**config.mk**
```make
export PLATFORM = ihp-sg13g2
export DESIGN_NAME = tt_um_nibble_accum
export DESIGN_NICKNAME = d
export VERILOG_FILES = /design/src/rtl/tt_um_nibble_accum.sv
export SDC_FILE = /design/constraint.sdc
export NUM_CORES = 1
export LEC_CHECK = 0
export ABC_AREA = 1
export BUFFER_PORTS_ARGS = -buffer_cell sg13g2_buf_2
export CORE_MARGIN = 20
export CORE_UTILIZATION = 40
export DETAILED_ROUTE_END_ITERATION = 6
export GPL_TIMING_DRIVEN = 0
export PLACE_DENSITY = 0.63
export SYNTH_ARGS = -nofsm -noshare
export SYNTH_HDL_FRONTEND = slang
export SYNTH_SLANG_ARGS = --single-unit
```
**constraint.sdc**
```tcl
create_clock -name clk -period 1.65 [get_ports clk]
set_input_delay 0.0825 -clock clk [delete_from_list [all_inputs] [get_ports clk]]
set_output_delay 0.0825 -clock clk [all_outputs]
set_load 0.01 [all_outputs]
```
**src/rtl/tt_um_nibble_accum.sv**
```systemverilog
// ============================================================================
// Module   : tt_um_nibble_accum
// Brief    : Multi-term a+b add/subtract accumulator with a wrap or saturate
//            mode, a sticky overflow flag and a valid/ready result handshake.
// Revision : 1.0
// ============================================================================
`default_nettype none

module tt_um_nibble_accum #(
  parameter int W         = 4,
  parameter int ACC_W     = 8,
  parameter int MAX_TERMS = 15,
  localparam int CW       = $clog2(MAX_TERMS + 1)
) (
  input  logic             clk,
  input  logic             rst,
  input  logic             clear,
  input  logic [CW-1:0]    n_terms,
  input  logic             mode_sat,
  input  logic             in_valid,
  output logic             in_ready,
  input  logic [W-1:0]     in_a,
  input  logic [W-1:0]     in_b,
  input  logic             in_sub,
  output logic             out_valid,
  input  logic             out_ready,
  output logic [ACC_W-1:0] acc_out,
  output logic             ovf,
  output logic [CW-1:0]    term_cnt
);

  typedef enum logic [0:0] {
    ST_ACC  = 1'b0,
    ST_DONE = 1'b1
  } state_t;

  state_t           state, state_d;
  logic [ACC_W-1:0] acc, acc_d;
  logic             ovf_q, ovf_d;
  logic [CW-1:0]    cnt, cnt_d;
  logic [CW-1:0]    n_lat, n_lat_d;
  logic             sat_lat, sat_lat_d;

  logic             beat;
  logic             first;
  logic [CW-1:0]    n_eff;
  logic             sat_eff;
  logic [CW-1:0]    cnt_inc;
  logic [W:0]       sum_ab;
  logic [ACC_W:0]   s_ext;
  logic [ACC_W:0]   acc_ext;
  logic [ACC_W:0]   t_add;
  logic [ACC_W:0]   t_sub;
  logic             add_ovf;
  logic             sub_unf;

  assign in_ready  = (state == ST_ACC) && !clear;
  assign out_valid = (state == ST_DONE);
  assign acc_out   = acc;
  assign ovf       = ovf_q;
  assign term_cnt  = cnt;

  assign beat    = in_valid && in_ready;
  assign first   = (cnt == '0);
  // Transaction length and mode come from the ports only on the first beat.
  assign n_eff   = first ? ((n_terms == '0) ? CW'(1) : n_terms) : n_lat;
  assign sat_eff = first ? mode_sat : sat_lat;
  assign cnt_inc = cnt + CW'(1);

  assign sum_ab  = {1'b0, in_a} + {1'b0, in_b};
  assign s_ext   = {{(ACC_W-W){1'b0}}, sum_ab};
  assign acc_ext = {1'b0, acc};
  assign t_add   = acc_ext + s_ext;
  assign t_sub   = acc_ext - s_ext;
  assign add_ovf = t_add[ACC_W];
  assign sub_unf = (s_ext > acc_ext);

  always_comb begin
    state_d   = state;
    acc_d     = acc;
    ovf_d     = ovf_q;
    cnt_d     = cnt;
    n_lat_d   = n_lat;
    sat_lat_d = sat_lat;
    if (clear || ((state == ST_DONE) && out_ready)) begin
      state_d = ST_ACC;
      acc_d   = '0;
      ovf_d   = 1'b0;
      cnt_d   = '0;
    end else if (beat) begin
      n_lat_d   = n_eff;
      sat_lat_d = sat_eff;
      cnt_d     = cnt_inc;
      if (in_sub) begin
        if (sub_unf) begin
          ovf_d = 1'b1;
          acc_d = sat_eff ? '0 : t_sub[ACC_W-1:0];
        end else begin
          acc_d = t_sub[ACC_W-1:0];
        end
      end else begin
        if (add_ovf) begin
          ovf_d = 1'b1;
          acc_d = sat_eff ? '1 : t_add[ACC_W-1:0];
        end else begin
          acc_d = t_add[ACC_W-1:0];
        end
      end
      if (cnt_inc == n_eff) begin
        state_d = ST_DONE;
      end
    end
  end

  always_ff @(posedge clk) begin
    if (rst) begin
      state   <= ST_ACC;
      acc     <= '0;
      ovf_q   <= 1'b0;
      cnt     <= '0;
      n_lat   <= CW'(1);
      sat_lat <= 1'b0;
    end else begin
      state   <= state_d;
      acc     <= acc_d;
      ovf_q   <= ovf_d;
      cnt     <= cnt_d;
      n_lat   <= n_lat_d;
      sat_lat <= sat_lat_d;
    end
  end

endmodule

`default_nettype wire

```
# --- Word level (Yosys, flattened, before mapping) ---
# Cells that the tools add are included.
totals:
  input_bits: 19
  elab_cells: 38
  ff_bits: 19
  output_inout_bits: 15
op_classes:
  bitwise_logic: 2
  addsub: 4
  n_reduce_logical: 12
  n_mux: 11
  n_eq_ne: 2
  order_cmp: 1
op_table:
  columns: ["op", "n"]
  rows:
  - ["$mux W8", 5]
  - ["$add A8 B5 Y9", 1]
  - ["$gt A5 B8 Y1", 1]
  - ["$logic_not A4 Y1", 2]
  - ["$mux W4", 2]
  - ["$sub A8 B5 Y8", 1]
  - ["$add A4 B4 Y5", 1]
  - ["$add A4 B1 Y4 const B", 1]
  - ["$eq A4 B4 Y1", 1]
  - ["$mux W1", 4]
  - ["$reduce_and A2 Y1", 2]
  - ["$logic_and A1 B1 Y1", 3]
  - ["$reduce_and A3 Y1", 1]
  - ["$ne A2 B1 Y1 const B", 1]
  - ["$not A1 Y1", 2]
  - ["$reduce_bool A2 Y1", 1]
  - ["$reduce_or A2 Y1", 1]
  - ["$logic_not A1 Y1", 1]
  - ["$logic_or A1 B1 Y1", 1]

# --- Longest topological paths before layout ---
# Gate-level depths: netlist of run 1.
logic_depth:
  ltp_word: 5
  depth_mapped: 19
  depth_no_buf: 19

# --- Least setup slack after synthesis of run 1 ---
# Ideal clock, no wire load.
synth_path:
  path_kind: "input to register"
  from: "in in_b[0]"
  to: "reg acc[5], in the netlist acc_out[5]"
  path_buffers: 0
  arrival_time_ns: 1.303
  slack_ns: 0.227
  cell_stages: 17
  setup_ns: 0.121
  required_ns: 1.529
  cell_sequence: "nand2_2 -> o21ai_1 -> nand2_2 -> nand2_2 -> nand2_2 -> nand2_2 -> xnor2_1 -> nand2_2 -> nand2_2 -> nand2_2 -> nand2_2 -> nand3_1 -> nor3_2 -> nand2_2 -> nand2_1 -> nand2_1 -> a21oi_2"
synth_between:
  elab_chain_cells: 5
  elab_cells_between_ends: 9
  cone_classes: "3 x add/sub; 1 x order compare; 5 x mux"
synth_rtl:
  columns: ["element", "line", "rtl"]
  rows:
  - ["from (decl)", "23", "input logic [W-1:0] in_b,"]
  - ["$add A4 B4 Y5 (*)", "70", "assign sum_ab = {1'b0, in_a} + {1'b0, in_b};"]
  - ["$add A8 B5 Y9 or $sub A8 B5 Y8 (tied branches)", "73, 74", null]
  - ["$mux W8, on equally long branches", "104, 97", null]
  - ["$mux W8, on equally long branches", "102, 95", null]
  - ["$mux W8 (*)", "94", "if (in_sub) begin"]
  - ["to (signal assigned)", "118", "acc <= '0;"]
  - ["to (signal assigned)", "125", "acc <= acc_d;"]
  - ["to (decl)", "38", "logic [ACC_W-1:0] acc, acc_d;"]
# Every way passes the cells marked *; elsewhere a longest branch is shown, timed or not.
# A chain may end at the register's enable or synchronous reset.

# --- Worst setup path after layout of run 1 ---
layout_path:
  from: "in in_a[1]"
  to: "reg acc[6], in the netlist acc_out[6]"
layout_between:
  elab_chain_cells: 5
  elab_cells_between_ends: 9
  cone_classes: "3 x add/sub; 1 x order compare; 5 x mux"
layout_rtl:
  columns: ["element", "line", "rtl"]
  rows:
  - ["from (decl)", "22", "input logic [W-1:0] in_a,"]
  - ["$add A4 B4 Y5 (*)", "70", null]
  - ["$add A8 B5 Y9 or $sub A8 B5 Y8 (tied branches)", "73, 74", null]
  - ["$mux W8, on equally long branches", "104, 97", null]
  - ["$mux W8, on equally long branches", "102, 95", null]
  - ["$mux W8 (*)", "94", null]
# Marked as above.

==> results.txt, run 1 <==
In this run the worst hold path is classified as in -> reg. The worst register-to-register path begins at acc_out[0]$_SDFFE_PP0P_. The max-fanout violation count is 0, and the routed via count is 1629. The final layout contains routed wiring with a total length of 5930 µm. For this design the ratio of total power to cell area is 316 nW/µm². The number of endpoints with negative hold slack in the final report is 0, and the vertical die dimension is 125 µm. After floorplanning, the core was sized to cover 6710 µm².

The required time of the worst setup path is 1.72 ns. The arrival time at the worst endpoint was 1.67 ns; the synthesized instance count was 240. In this design, the critical path's most frequently occurring cell is sg13g2_nand2_2.

After clock tree synthesis, the clock-pin slew on the worst setup and hold paths is 0.04 ns. During I/O placement, the number of pins put on the boundary was 34. Synthesis instantiated 24 different standard cells from the library. TritonCTS built the clock tree. In this run the number of H-tree levels came out at 2. The run gives 0.322 as the share of the yosys chip area belonging to registers. The flow ran to the end, and the final reports show no timing, DRC or antenna violations.

For the via count of the first global-routing pass, the log shows 1620. The final-report setup violation count was 0. The tools report the number of pins exceeding their max-slew limit in the final report as 0. The most used flip-flop cell after synthesis is sg13g2_dfrbpq_1. Post-route worst setup slack: 0.0476 ns. Buffers inserted during clock tree synthesis total 5.

Counting every sink on the clock net gives 19. Dividing the detail-routed via count by the number of cells gives 5.22. The logs give 0.0515 for the all-layer global routing usage and 0 for the number of DRC violations after detailed routing. The flip-flop and latch count after synthesis came out at 19. The cell depth of the worst min-delay path was 2. The die covers 15600 µm².

The first global-routing pass estimated 9230 µm of wire. The fraction of layout instances using a drive strength above 1 works out to 0.260. Subtracting the final worst setup slack from the clock period gives 1.60 ns. The layout has 434 filler cells. Summed over all layers, the global routing overflow is 0. The tools report the reported leakage power as 205 nW. The cell with the most instances after synthesis is sg13g2_nand2_1.

The largest incremental delay on the critical path is 0.16 ns. The slew at the pin closest to its max-slew limit is 0.213 ns, and the pin count of the biggest net entering global routing is 9. The largest total area in the synthesized netlist belongs to sg13g2_dfrbpq_1. The critical path runs through a total of 20 cells. The startpoint of the tightest hold check path is rst. Setup repair after global routing could not meet its margin everywhere. The worst register-to-register path has a depth of 16. The share of the synthesized area in the top cell type was 0.322; the maximum count of clock buffers along a single path was 2.

Cell at the slowest stage of the critical path: sg13g2_nand3_1. The tool flagged a number of max-cap violations equal to 0. The area added between synthesis and finish is 24.4%. The later pin in the worst-skew pair is clocked with a latency of 0.19 ns.

The area used by multi-input combinational logic was 1770 µm². The first TritonRoute pass finished after 4 iterations. Cell family with the largest share of critical-path delay: simple AND/OR/NAND/NOR gates. OpenSTA, run right after detailed placement, puts the worst setup slack at -0.0986 ns.

The HPWL after detailed placement is 4530 µm. The critical path class is in -> reg. The tools report the relative max-transition margin as 0.915. The tools report the final core utilization as 0.536. The setup clock skew after layout was 0.00643 ns; the final routed wire length divided by cell count was 19.0 µm. Critical path startpoint: in_a[1]. The initial antenna violation count is 0.

For this run, the top clock speed supported by timing is 624 MHz. The number of buffer and inverter instances along the worst setup path came out at 4. The starting density of the core came out at 0.430. The width of the die works out to 125 µm.

The critical path goes through buf_2 > nor2_1 > o21ai_1 > nand2_2 > buf_2 > nand2_2 > xnor2_1 > nand2_2 > nand2_2 > nand2_2 > nand2_2 > nand2_2 > nand2_2 > nand3_1 > nor3_2 > nand2_2 > buf_2 > inv_2 > nor3_2 > nor2_1. The tools report the element type at the critical path start as an input pin. The number of warnings issued by yosys came out at 1. After synthesis, the cell types taking the most area are sg13g2_dfrbpq_1, sg13g2_nand2_1, sg13g2_o21ai_1. In this run the cell area of the synthesized design comes to 2890 µm².

STA classifies the critical path endpoint as a flip-flop. The count of port buffers added during placement was 32; the number of tapcells was 0. The final weighted congestion of routability-driven global placement was 0.504. In this run the clock root is driven by a sg13g2_buf_4. Post-route antenna net violation count: 0.

Final worst-path cycle share: 0.971. Along the worst path, the maximum fanout reaches 4. In this run, the number of DRC markers left after iteration 0 of detailed routing was 73. Sorting the synthesized cells by how often they occur yields sg13g2_nand2_1, sg13g2_inv_1, sg13g2_o21ai_1, sg13g2_nand3_1, sg13g2_nor2_1. The sequential cells in the finished layout cover a total of 934 µm².

The Metal3 routed wirelength is 2410 µm. In this run the mean area of a mapped cell was 12.0 µm². The run gives 112 µm as the routed length on Metal4. The tools report the site row count as 21.

The detailed router put a total of 3410 µm of wire on Metal2. The run gives 0 as the quantity of hold-fixing buffers added after cts. The number of antenna diodes in the final layout is 0.

The net count of the finished layout is 332, and the largest voltage drop on the vdd net is 3810 µV.
## state kept, by name (all words and copies together), names as in the netlist
name,flops
acc_out,8
n_lat,4
term_cnt,4
out_valid,1
ovf,1
sat_lat,1
## worst register-to-register path: cells and delay by family, from the launching register on
kind                   cells  stage delay (ns)
DFF                        1             0.22
buffers and inverters      3             0.18
AOI/OAI and AO/OA          1             0.10
and+or+nand+nor           12             0.95
## final timing paths
path	to	slack [ns]
setup / recovery	acc_out[6]$_SDFFE_PP0P_	0.05
hold / removal	n_lat[2]$_SDFFE_PP0P_	0.02
setup reg to reg	acc_out[6]$_SDFFE_PP0P_	0.08
hold reg to reg	ovf$_SDFFE_PP0P_	0.29
## placed cells by master, fill, tap and decap left out, types with 5 or more instances in the layout
cell	synthesis	routed
sg13g2_dfrbpq_1	19	17
sg13g2_tiehi	1	19
sg13g2_inv_1	32	31
sg13g2_nor3_2	2	5
sg13g2_nand3_1	21	21
sg13g2_xnor2_1	9	9
sg13g2_buf_1	2	16
sg13g2_nand2_1	42	36
sg13g2_buf_4	2	7
sg13g2_o21ai_1	23	23
sg13g2_xor2_1	8	8
sg13g2_nor2_1	20	19
sg13g2_nand2_2	19	25
sg13g2_a21oi_1	18	18
sg13g2_buf_2	0	32
## kinds of logic after synthesis
group	count (synthesis)	synth area share
other cells	1	0.00251
xor+xnor	17	0.0855
simple gates	121	0.364
compound gates	45	0.148
buf+inv	37	0.0779
flops	19	0.322
## timing repair
| item | in CTS | in global routing |
|---|---|---|
| setup buffers | 0 | 13 |
| gates cloned | 0 | 0 |
| pin swaps | 0 | 7 |
| resized for setup | 1 | 18 |
| setup endpoints to repair | 4 | 9 |
## per-stage QoR
| step | total power, mW | hold slack [ns] | cells | instance area, µm² | setup TNS [ns] |
|---|---|---|---|---|---|
| 3_3_place_gp | 0.889 | 0.215 | 290 | 3310 | -0.358 |
| 4_1_cts | 1.12 | 0.0115 | 299 | 3410 | 0 |
| 5_1_grt | 1.19 | 0.0188 | 312 | 3590 | -0.209 |
| 3_5_place_dp | 0.894 | 0.214 | 293 | 3330 | -0.529 |
| 6_report | 1.14 | 0.0189 | 312 | 3590 | 0 |
| 2_1_floorplan | 0.832 | 0.135 | 258 | 3020 | 0 |
## per-layer routing
metal | GRT usage | share of wire | vias up
Metal5 | 0 | 0 | -
Metal3 | 0.0810 | 0.41 | 25
Metal2 | 0.131 | 0.57 | 695
Metal1 | - | - | 909
Metal4 | 0 | 0.019 | 0
## power by group
group	internal, mW	switching [mW]
registers	0.642	0.0102
clock network	0.113	0.114
logic	0.108	0.150
## final cells by class
cell class / count / share of cell area
Buffer: 4 / 0.0121
Sequential cell: 19 / 0.260
Multi-Input combinational cell: 183 / 0.494
Clock inverter: 1 / 0.00152
Timing Repair Buffer: 48 / 0.122
Inverter: 33 / 0.0515
Tie cell: 19 / 0.0384
Clock buffer: 5 / 0.0202
Power figures use the tool's default switching activity.
==> inputs of run 2 (changes only) <==
Settings changed: CELL_PAD_IN_SITES_DETAIL_PLACEMENT from default to 0, CELL_PAD_IN_SITES_GLOBAL_PLACEMENT from default to 2, CORE_MARGIN 20 to default, CORE_UTILIZATION 40 to 34, MAX_ROUTING_LAYER from default to Metal4, PLACE_DENSITY 0.63 to 0.85.
==> run 2 against run 1 <==
  * Routed wire length is 0.42% lower
  * Count of clock-buffer cells in the layout unchanged
  * Maximum frequency up 5.4%
  * Utilization fell by 10 points
==> results.txt, run 2 (synthesis gave the netlist of run 1 again) <==
Clock latency on the worst-skew pair, taken at its later pin, is 0.19 ns. The first-pass iteration count of the detailed router was 4. STA classifies the critical path startpoint as a flip-flop. The tools report the Metal3 demand-to-capacity share in global routing as 0.0873.

STA puts the critical path data required time at 1.72 ns. In this run the worst path has a maximum fanout of 5. The count of clock tree sinks was 19; the fraction of layout instances using a drive strength above 1 was 0.250.

The logs give 0 for the number of DRC violations after detailed routing and 0 for the number of pins exceeding their max-slew limit in the final report. The tools report the final-report setup violation count as 0. The most frequent standard cell in the layout excluding fill and tap cells was sg13g2_nand2_1. The max-fanout violation count was 0; the count of port buffers added during placement was 32. In the layout the commonest cells are sg13g2_nand2_1, sg13g2_inv_1, sg13g2_buf_2. The worst setup path is of the reg -> reg kind. For this design the ratio of total power to cell area is 313 nW/µm². The run gives 1617 as the routed via count. The final core utilization is 0.435. After global routing the overflow that remains totals 0. Clock-pin slew was measured on the worst setup and hold paths at 0.04 ns. The type of the most critical hold path is in -> reg.

Clock tree synthesis selected as its root buffer the cell sg13g2_buf_4. The number of inserted diodes came out at 0. The flow ran to the end, and the final reports show no timing, DRC or antenna violations. The number of maximum-capacitance constraint violations is 0, and the non-filler instance count after layout is 312.

Final worst-path cycle share: 0.922. In this run the deepest clock path goes through 2 buffers. The die is 127 µm tall.

The Metal2 demand-to-capacity share in global routing is 0.124. The tools report the site row count as 24. The first global-routing pass estimated 9270 µm of wire.

Relative to the synthesized area, the layout overhead comes to 25.4%. The number of buffers created by CTS is 5. The run gives 0.00478 ns as the setup clock skew after layout.

The largest voltage drop on the vdd net came out at 2430 µV. The layer flagged by global routing as most heavily used is Metal2. The total routed wirelength was 5900 µm; the iteration-0 DRC count of the detailed router was 50.

In this run the static leakage power is 299 nW. The slew at the pin closest to its max-slew limit is 0.216 ns. The final routed wire length divided by cell count was 18.9 µm. TritonCTS built the clock tree.

The initial antenna violation count is 0. For the number of top-level design ports, the log shows 34. The register with the most flip-flops in the layout has 8 of them. Type of element capturing the critical path: a flip-flop.

For the number of tapcells, the log shows 0. Setup repair after global routing could not meet its margin everywhere. Once detailed placement completed, the half-perimeter wirelength came to 4690 µm. For the all-layer global routing usage, the log shows 0.0719.

The per-cell via count in the routed design is 5.18. The logs give 0 for the number of endpoints with negative hold slack in the final report and 293 for the number of placed instances, taps included. The die is 127 µm wide.

The maximum operating frequency is 658 MHz, and the net count of the finished layout is 332. The total area inside the core boundary comes to 8320 µm². The starting density of the core is 0.347. Subtracting the final worst setup slack from the clock period gives 1.52 ns.

CTS built an H-tree with a depth of 2. STA puts the critical path data arrival time at 1.59 ns. The via count of the first global-routing pass was 1646; the area enclosed by the die boundary was 16200 µm². Hold repair after CTS inserted 0 buffers. For the final weighted congestion of routability-driven global placement, the log shows 0.607. Entering global routing, the biggest net connects 9 pins. The run gives 0 as the global-route track usage on Metal4.

Relative max-transition margin: 0.914. The post-route antenna net violation count is 0.
[run 2: cell types whose count changed in the layout (fill, tap and decap cells not counted), moves of 2 or more]
cell,before,now
sg13g2_nand2_1,36,38
sg13g2_buf_2,32,28
sg13g2_a21oi_1,18,16
sg13g2_a21oi_2,2,4
sg13g2_buf_4,7,9
sg13g2_buf_1,16,18
sg13g2_nand2_2,25,23
[run 2: cell type report]
cell class,instances,area (µm²)
inverters,33,183
repair buffers,48,468
clock buffers,5,72.6
clock inverters,1,5.44
fillers,572,4700
multi-input cells,183,1770
flip-flops and latches,19,934
plain buffers,4,43.5
tie cells,19,138
[run 2: power breakdown]
part	internal, mW	total (mW)	switching, mW
combinational	0.110	0.258	0.148
sequential	0.642	0.653	0.0105
clock	0.113	0.222	0.108
[run 2: metal layers]
layer / vias up / wire length [µm]
Metal1: 908 / -
Metal4: 0 / 51
Metal2: 695 / 3130
Metal5: - / 0
Metal3: 14 / 2720
[run 2: per-stage QoR]
| step | TNS [ns] | hold WS, ns | area (µm²) | power [mW] | setup WS, ns |
|---|---|---|---|---|---|
| CTS | 0 | 0.0105 | 3410 | 1.12 | 0.0121 |
| floorplan | 0 | 0.135 | 3020 | 0.832 | 0.227 |
| global route | -0.235 | 0.00830 | 3620 | 1.20 | -0.0528 |
| global placement | -1.00 | 0.217 | 3310 | 0.894 | -0.165 |
| detailed placement | -0.759 | 0.214 | 3330 | 0.896 | -0.133 |
| finish | 0 | 0.0139 | 3620 | 1.13 | 0.130 |
[run 2: repair_timing]
action                                  4_1_cts  5_1_grt
endpoints found under the setup margin        0       10
hold endpoints to repair                      0        0
setup buffers                                 0       13
gates resized for setup                       0       19
[run 2: worst paths after layout]
kind,start,end,slack [ns],depth (start not counted)
min reg2reg,ovf$_SDFFE_PP0P_,ovf$_SDFFE_PP0P_,0.30,2
max reg2reg,acc_out[0]$_SDFFE_PP0P_,acc_out[0]$_SDFFE_PP0P_,0.13,15
max,acc_out[0]$_SDFFE_PP0P_,acc_out[0]$_SDFFE_PP0P_,0.13,15
min,rst,n_lat[2]$_SDFFE_PP0P_,0.01,2
[run 2: worst max-delay path, stage by stage, from the launching register on]
cell	delay, ns
sg13g2_dfrbpq_2	0.22
sg13g2_nor2b_2	0.14
sg13g2_a21oi_2	0.08
sg13g2_inv_1	0.05
sg13g2_nand2_2	0.06
sg13g2_nand2_2	0.05
sg13g2_nand2_2	0.08
sg13g2_nand2_2	0.04
sg13g2_nand2_2	0.06
sg13g2_nand2_2	0.05
sg13g2_nand3_1	0.15
sg13g2_nor3_2	0.15
sg13g2_nand2_2	0.11
sg13g2_nand2_1	0.05
sg13g2_nand2_1	0.07
sg13g2_a21oi_2	0.07
==> inputs of run 3 (changes only) <==
Settings changed: ABC_AREA 1 to 0, CORE_UTILIZATION 34 to 35, GPL_ROUTABILITY_DRIVEN from default to 0, PLACE_DENSITY 0.85 to 0.84.
==> run 3 against run 2 <==
  * The flow now finishes with violations (setup timing)
  * Area after synthesis grew 16%
  * Final cell count rose by 21%
  * Utilization grew 4.1 points
  * First-iteration DRC count is 92% higher
  * Non-clock buffer count is 50 higher
  * Critical path depth up 1
  * Clock skew about the same
  * Total power up 3.1%
  * Routed wire length rose by 38%
  * Maximum frequency shrank 11%
  * Global-route usage grew 1.4 points
  * Die area grew 8.9%
  * Critical path type unchanged
  * Largest power group unchanged
==> results.txt, run 3 <==
Timing would allow up to 584 MHz. Share of the synthesized area in the top cell type: 0.279. TritonCTS built the clock tree.

The distinct cell type count of the synthesized netlist is 31, and the setup clock skew after layout is 0.00515 ns. The most used flip-flop cell after synthesis is sg13g2_dfrbpq_1. For flop-to-flop paths, the worst setup slack is -0.06 ns. Each instance of the synthesized netlist takes up on average 12.7 µm². For the number of warnings issued by yosys, the log shows 1. Counting I/O delays and the setup requirement, the final critical path takes 1.71 ns. Clock-pin slew was measured on the worst setup and hold paths at 0.04 ns. The run gives 0 as the final global-route overflow total. The worst setup path is launched from a flip-flop.

For the all-layer global routing usage, the log shows 0.0860. Measured along the x axis, the die boundary spans 133 µm. The via count of the first global-routing pass was 2170. By area the synthesized netlist is led by sg13g2_dfrbpq_1, sg13g2_a21oi_1, sg13g2_o21ai_1. Capturing element of the worst setup path: acc_out[2]$_SDFFE_PP0P_. The tools report the type of element capturing the critical path as a flip-flop. The number of DRC violations after detailed routing is 0, and the count of port buffers added during placement is 31. The run gives 0 as the number of tapcells. The critical path startpoint was acc_out[1]$_SDFFE_PP0P_. The largest incremental delay on the critical path is 0.21 ns, and the quantity of hold-fixing buffers added after cts is 0. The tools report the relative max-transition margin as 0.915.

The final reports fail on setup timing. For the pin with the worst max-slew slack, the measured transition is 0.214 ns. The max-fanout violation count was 0; the non-filler instance count after layout was 376. The post-synthesis compound-gate area fraction is 0.228, and the fraction of layout instances using a drive strength above 1 is 0.176. For this block, the initial DRC count from the detailed router was 96. The flow ran to the end, but the final reports show violations. Counting cells, the worst reg-to-reg path comes to 16. The fraction of synthesized cell area in xor and xnor cells is 0.0956, and the synthesized-area fraction occupied by and/or/nand/nor cells is 0.318.

By area, the combinational part of the netlist is dominated by simple AND/OR/NAND/NOR gates. In this run the static leakage power is 310 nW. The tools report the area enclosed by the die boundary as 17600 µm². The per-cell via count in the routed design was 5.69. The routed via count came out at 2138. The initialized floorplan defines 25 standard-cell rows. The dominant cell type by area after synthesis was sg13g2_dfrbpq_1. The largest fanout of any net on the critical path was 5; the flip-flop count of the largest register, all copies and words added was 8.

The post-route worst setup slack was -0.0615 ns; the first-pass iteration count of the detailed router was 4. The floorplan step defined a core boundary enclosing 9160 µm². The tools report the number of top-level design ports as 34. The run gives 0.365 as the starting density of the core. The min-delay analysis places its worst path in the category in -> reg. 0 antenna diodes ended up in the layout. Worst hold-check slack: 0.0526 ns. The tools report the share of the yosys chip area belonging to registers as 0.279. Count of clock tree sinks: 19. The area added between synthesis and finish is 30.5%, and the final worst-path cycle share is 1.04. Pin count of the biggest net entering global routing: 9. Multiplexer fraction of the synthesized cell area: 0.0109. The library cells used most frequently in the layout, excluding fill and tap cells, are sg13g2_buf_1, sg13g2_buf_2, sg13g2_o21ai_1. The number of maximum-capacitance constraint violations came out at 0. Among all stages on the critical path, the largest delay is contributed by sg13g2_dfrbpq_2. The vertical die dimension is 133 µm.

Cell repeated most along the worst path: sg13g2_buf_1. The detail route stage leaves a number of antenna-violating nets equal to 0. The flip-flop and latch count after synthesis is 19.

The run gives 1.77 ns as the arrival time at the worst endpoint. Synthesized instance count: 264. The initial antenna violation count is 0, and the clock insertion delay at the later pin of the skew report is 0.19 ns.

In the synthesized netlist, the cells that appear most often are sg13g2_a21oi_1, sg13g2_o21ai_1, sg13g2_nor2_1, sg13g2_nand2_1, sg13g2_dfrbpq_1. In this run the critical register-to-register path is captured at acc_out[2]$_SDFFE_PP0P_. For this design the ratio of total power to cell area is 268 nW/µm². The required time of the worst setup path was 1.71 ns; the final routed wire length divided by cell count was 21.7 µm. The tools report the startpoint of the most critical register-to-register path as acc_out[1]$_SDFFE_PP0P_. The number of buffers created by CTS is 5, and the maximum count of clock buffers along a single path is 2. In this run the clock root is driven by a sg13g2_buf_4. Detailed placement ended at an HPWL of 5890 µm.

The H-tree depth reported by CTS was 2; the net count of the finished layout was 396. The run gives 3340 µm² as the post-synthesis cell area. The largest voltage drop on the vdd net came out at 1890 µV. The number of pins exceeding their max-slew limit in the final report came out at 0.

The setup path with the least slack is of type reg -> reg. Setup violations remaining at the end of the flow were counted as 7. For the fill cell instance count of the final layout, the log shows 614. Counting tap cells, the placed design contains a total of 327 instances.

For the number of endpoints with negative hold slack in the final report, the log shows 0. Setup repair after global routing could not meet its margin everywhere. Walking the worst path, the cells encountered are o21ai_1 > o21ai_1 > buf_1 > buf_1 > buf_1 > buf_1 > buf_1 > buf_1 > buf_1 > buf_1 > buf_1 > buf_1 > nand2_1 > xnor2_1 > a221oi_1 > a221oi_1. Leaving out fill and tap cells, the most frequent cell in the layout is sg13g2_buf_1. The routed design has 8160 µm of wire. The first global-routing pass estimated 12700 µm of wire.
[run 3: layout make-up]
| cell class | count | area (µm²) | area share |
|---|---|---|---|
| Buffer | 14 | 167 | 0.0383 |
| Clock buffer | 5 | 72.6 | 0.0166 |
| Clock inverter | 1 | 5.44 | 0.00125 |
| Inverter | 13 | 72.6 | 0.0166 |
| Multi-Input combinational cell | 217 | 2230 | 0.511 |
| Sequential cell | 19 | 934 | 0.214 |
| Tie cell | 19 | 138 | 0.0316 |
| Timing Repair Buffer | 88 | 742 | 0.170 |
[run 3: logic make-up (layout without fill, tap and decap cells)]
logic type | after synthesis | count (layout)
buf+inv | 27 | 121
xor+xnor | 22 | 22
other cells | 1 | 19
simple gates | 117 | 117
mux | 2 | 2
flops | 19 | 19
compound gates | 76 | 76
[run 3: worst max-delay path, delay by kind of cell, from the launching register on]
family                 cells  cell delay, ns
AO/OA/AOI/OAI              4            0.48
XOR/XNOR                   1            0.11
buffers and inverters     10            0.70
flip-flops                 1            0.21
AND/OR/NAND/NOR            1            0.06
[run 3: routing by layer]
metal	GRT usage	routed length, µm	vias up
Metal2	0.147	4340	949
Metal3	0.105	3720	27
Metal5	-	0	-
Metal1	-	-	1162
Metal4	0	98	0
[run 3: worst min path at each step]
stage	end	start	slack, ns	cells after the start
3_5_place_dp	n_lat[3]$_SDFFE_PP0P_	rst	0.26	2
2_1_floorplan	n_lat[1]$_SDFFE_PP0P_	rst	0.14	1
5_1_grt	n_lat[1]$_SDFFE_PP0P_	rst	0.05	2
4_1_cts	n_lat[3]$_SDFFE_PP0P_	rst	0.05	2
6_report	n_lat[3]$_SDFFE_PP0P_	rst	0.05	2
3_3_place_gp	n_lat[1]$_SDFFE_PP0P_	rst	0.26	2
[run 3: stage by stage]
stage	setup WS [ns]	power (mW)	instance area, µm²	TNS [ns]	utilization
finish	-0.0615	1.17	4360	-0.226	0.476
floorplan	0.0947	0.827	3470	0	-
global placement	-0.262	0.892	3750	-1.98	0.410
CTS	0.000309	1.15	4150	0	0.453
global route	-0.246	1.23	4360	-1.81	0.476
detailed placement	-0.390	0.900	3850	-3.05	0.421
[run 3: report_power, final]
part / total, mW / internal, mW / switching, mW
combinational: 0.301 / 0.136 / 0.164
sequential: 0.643 / 0.636 / 0.00692
clock: 0.224 / 0.113 / 0.111
[run 3: timing repair]
item / in CTS / in global routing
pin swaps: 9 / 36
setup endpoints to repair: 9 / 10
setup buffers: 26 / 20
endpoints found under the hold margin: 0 / 0
resized for setup: 9 / 18
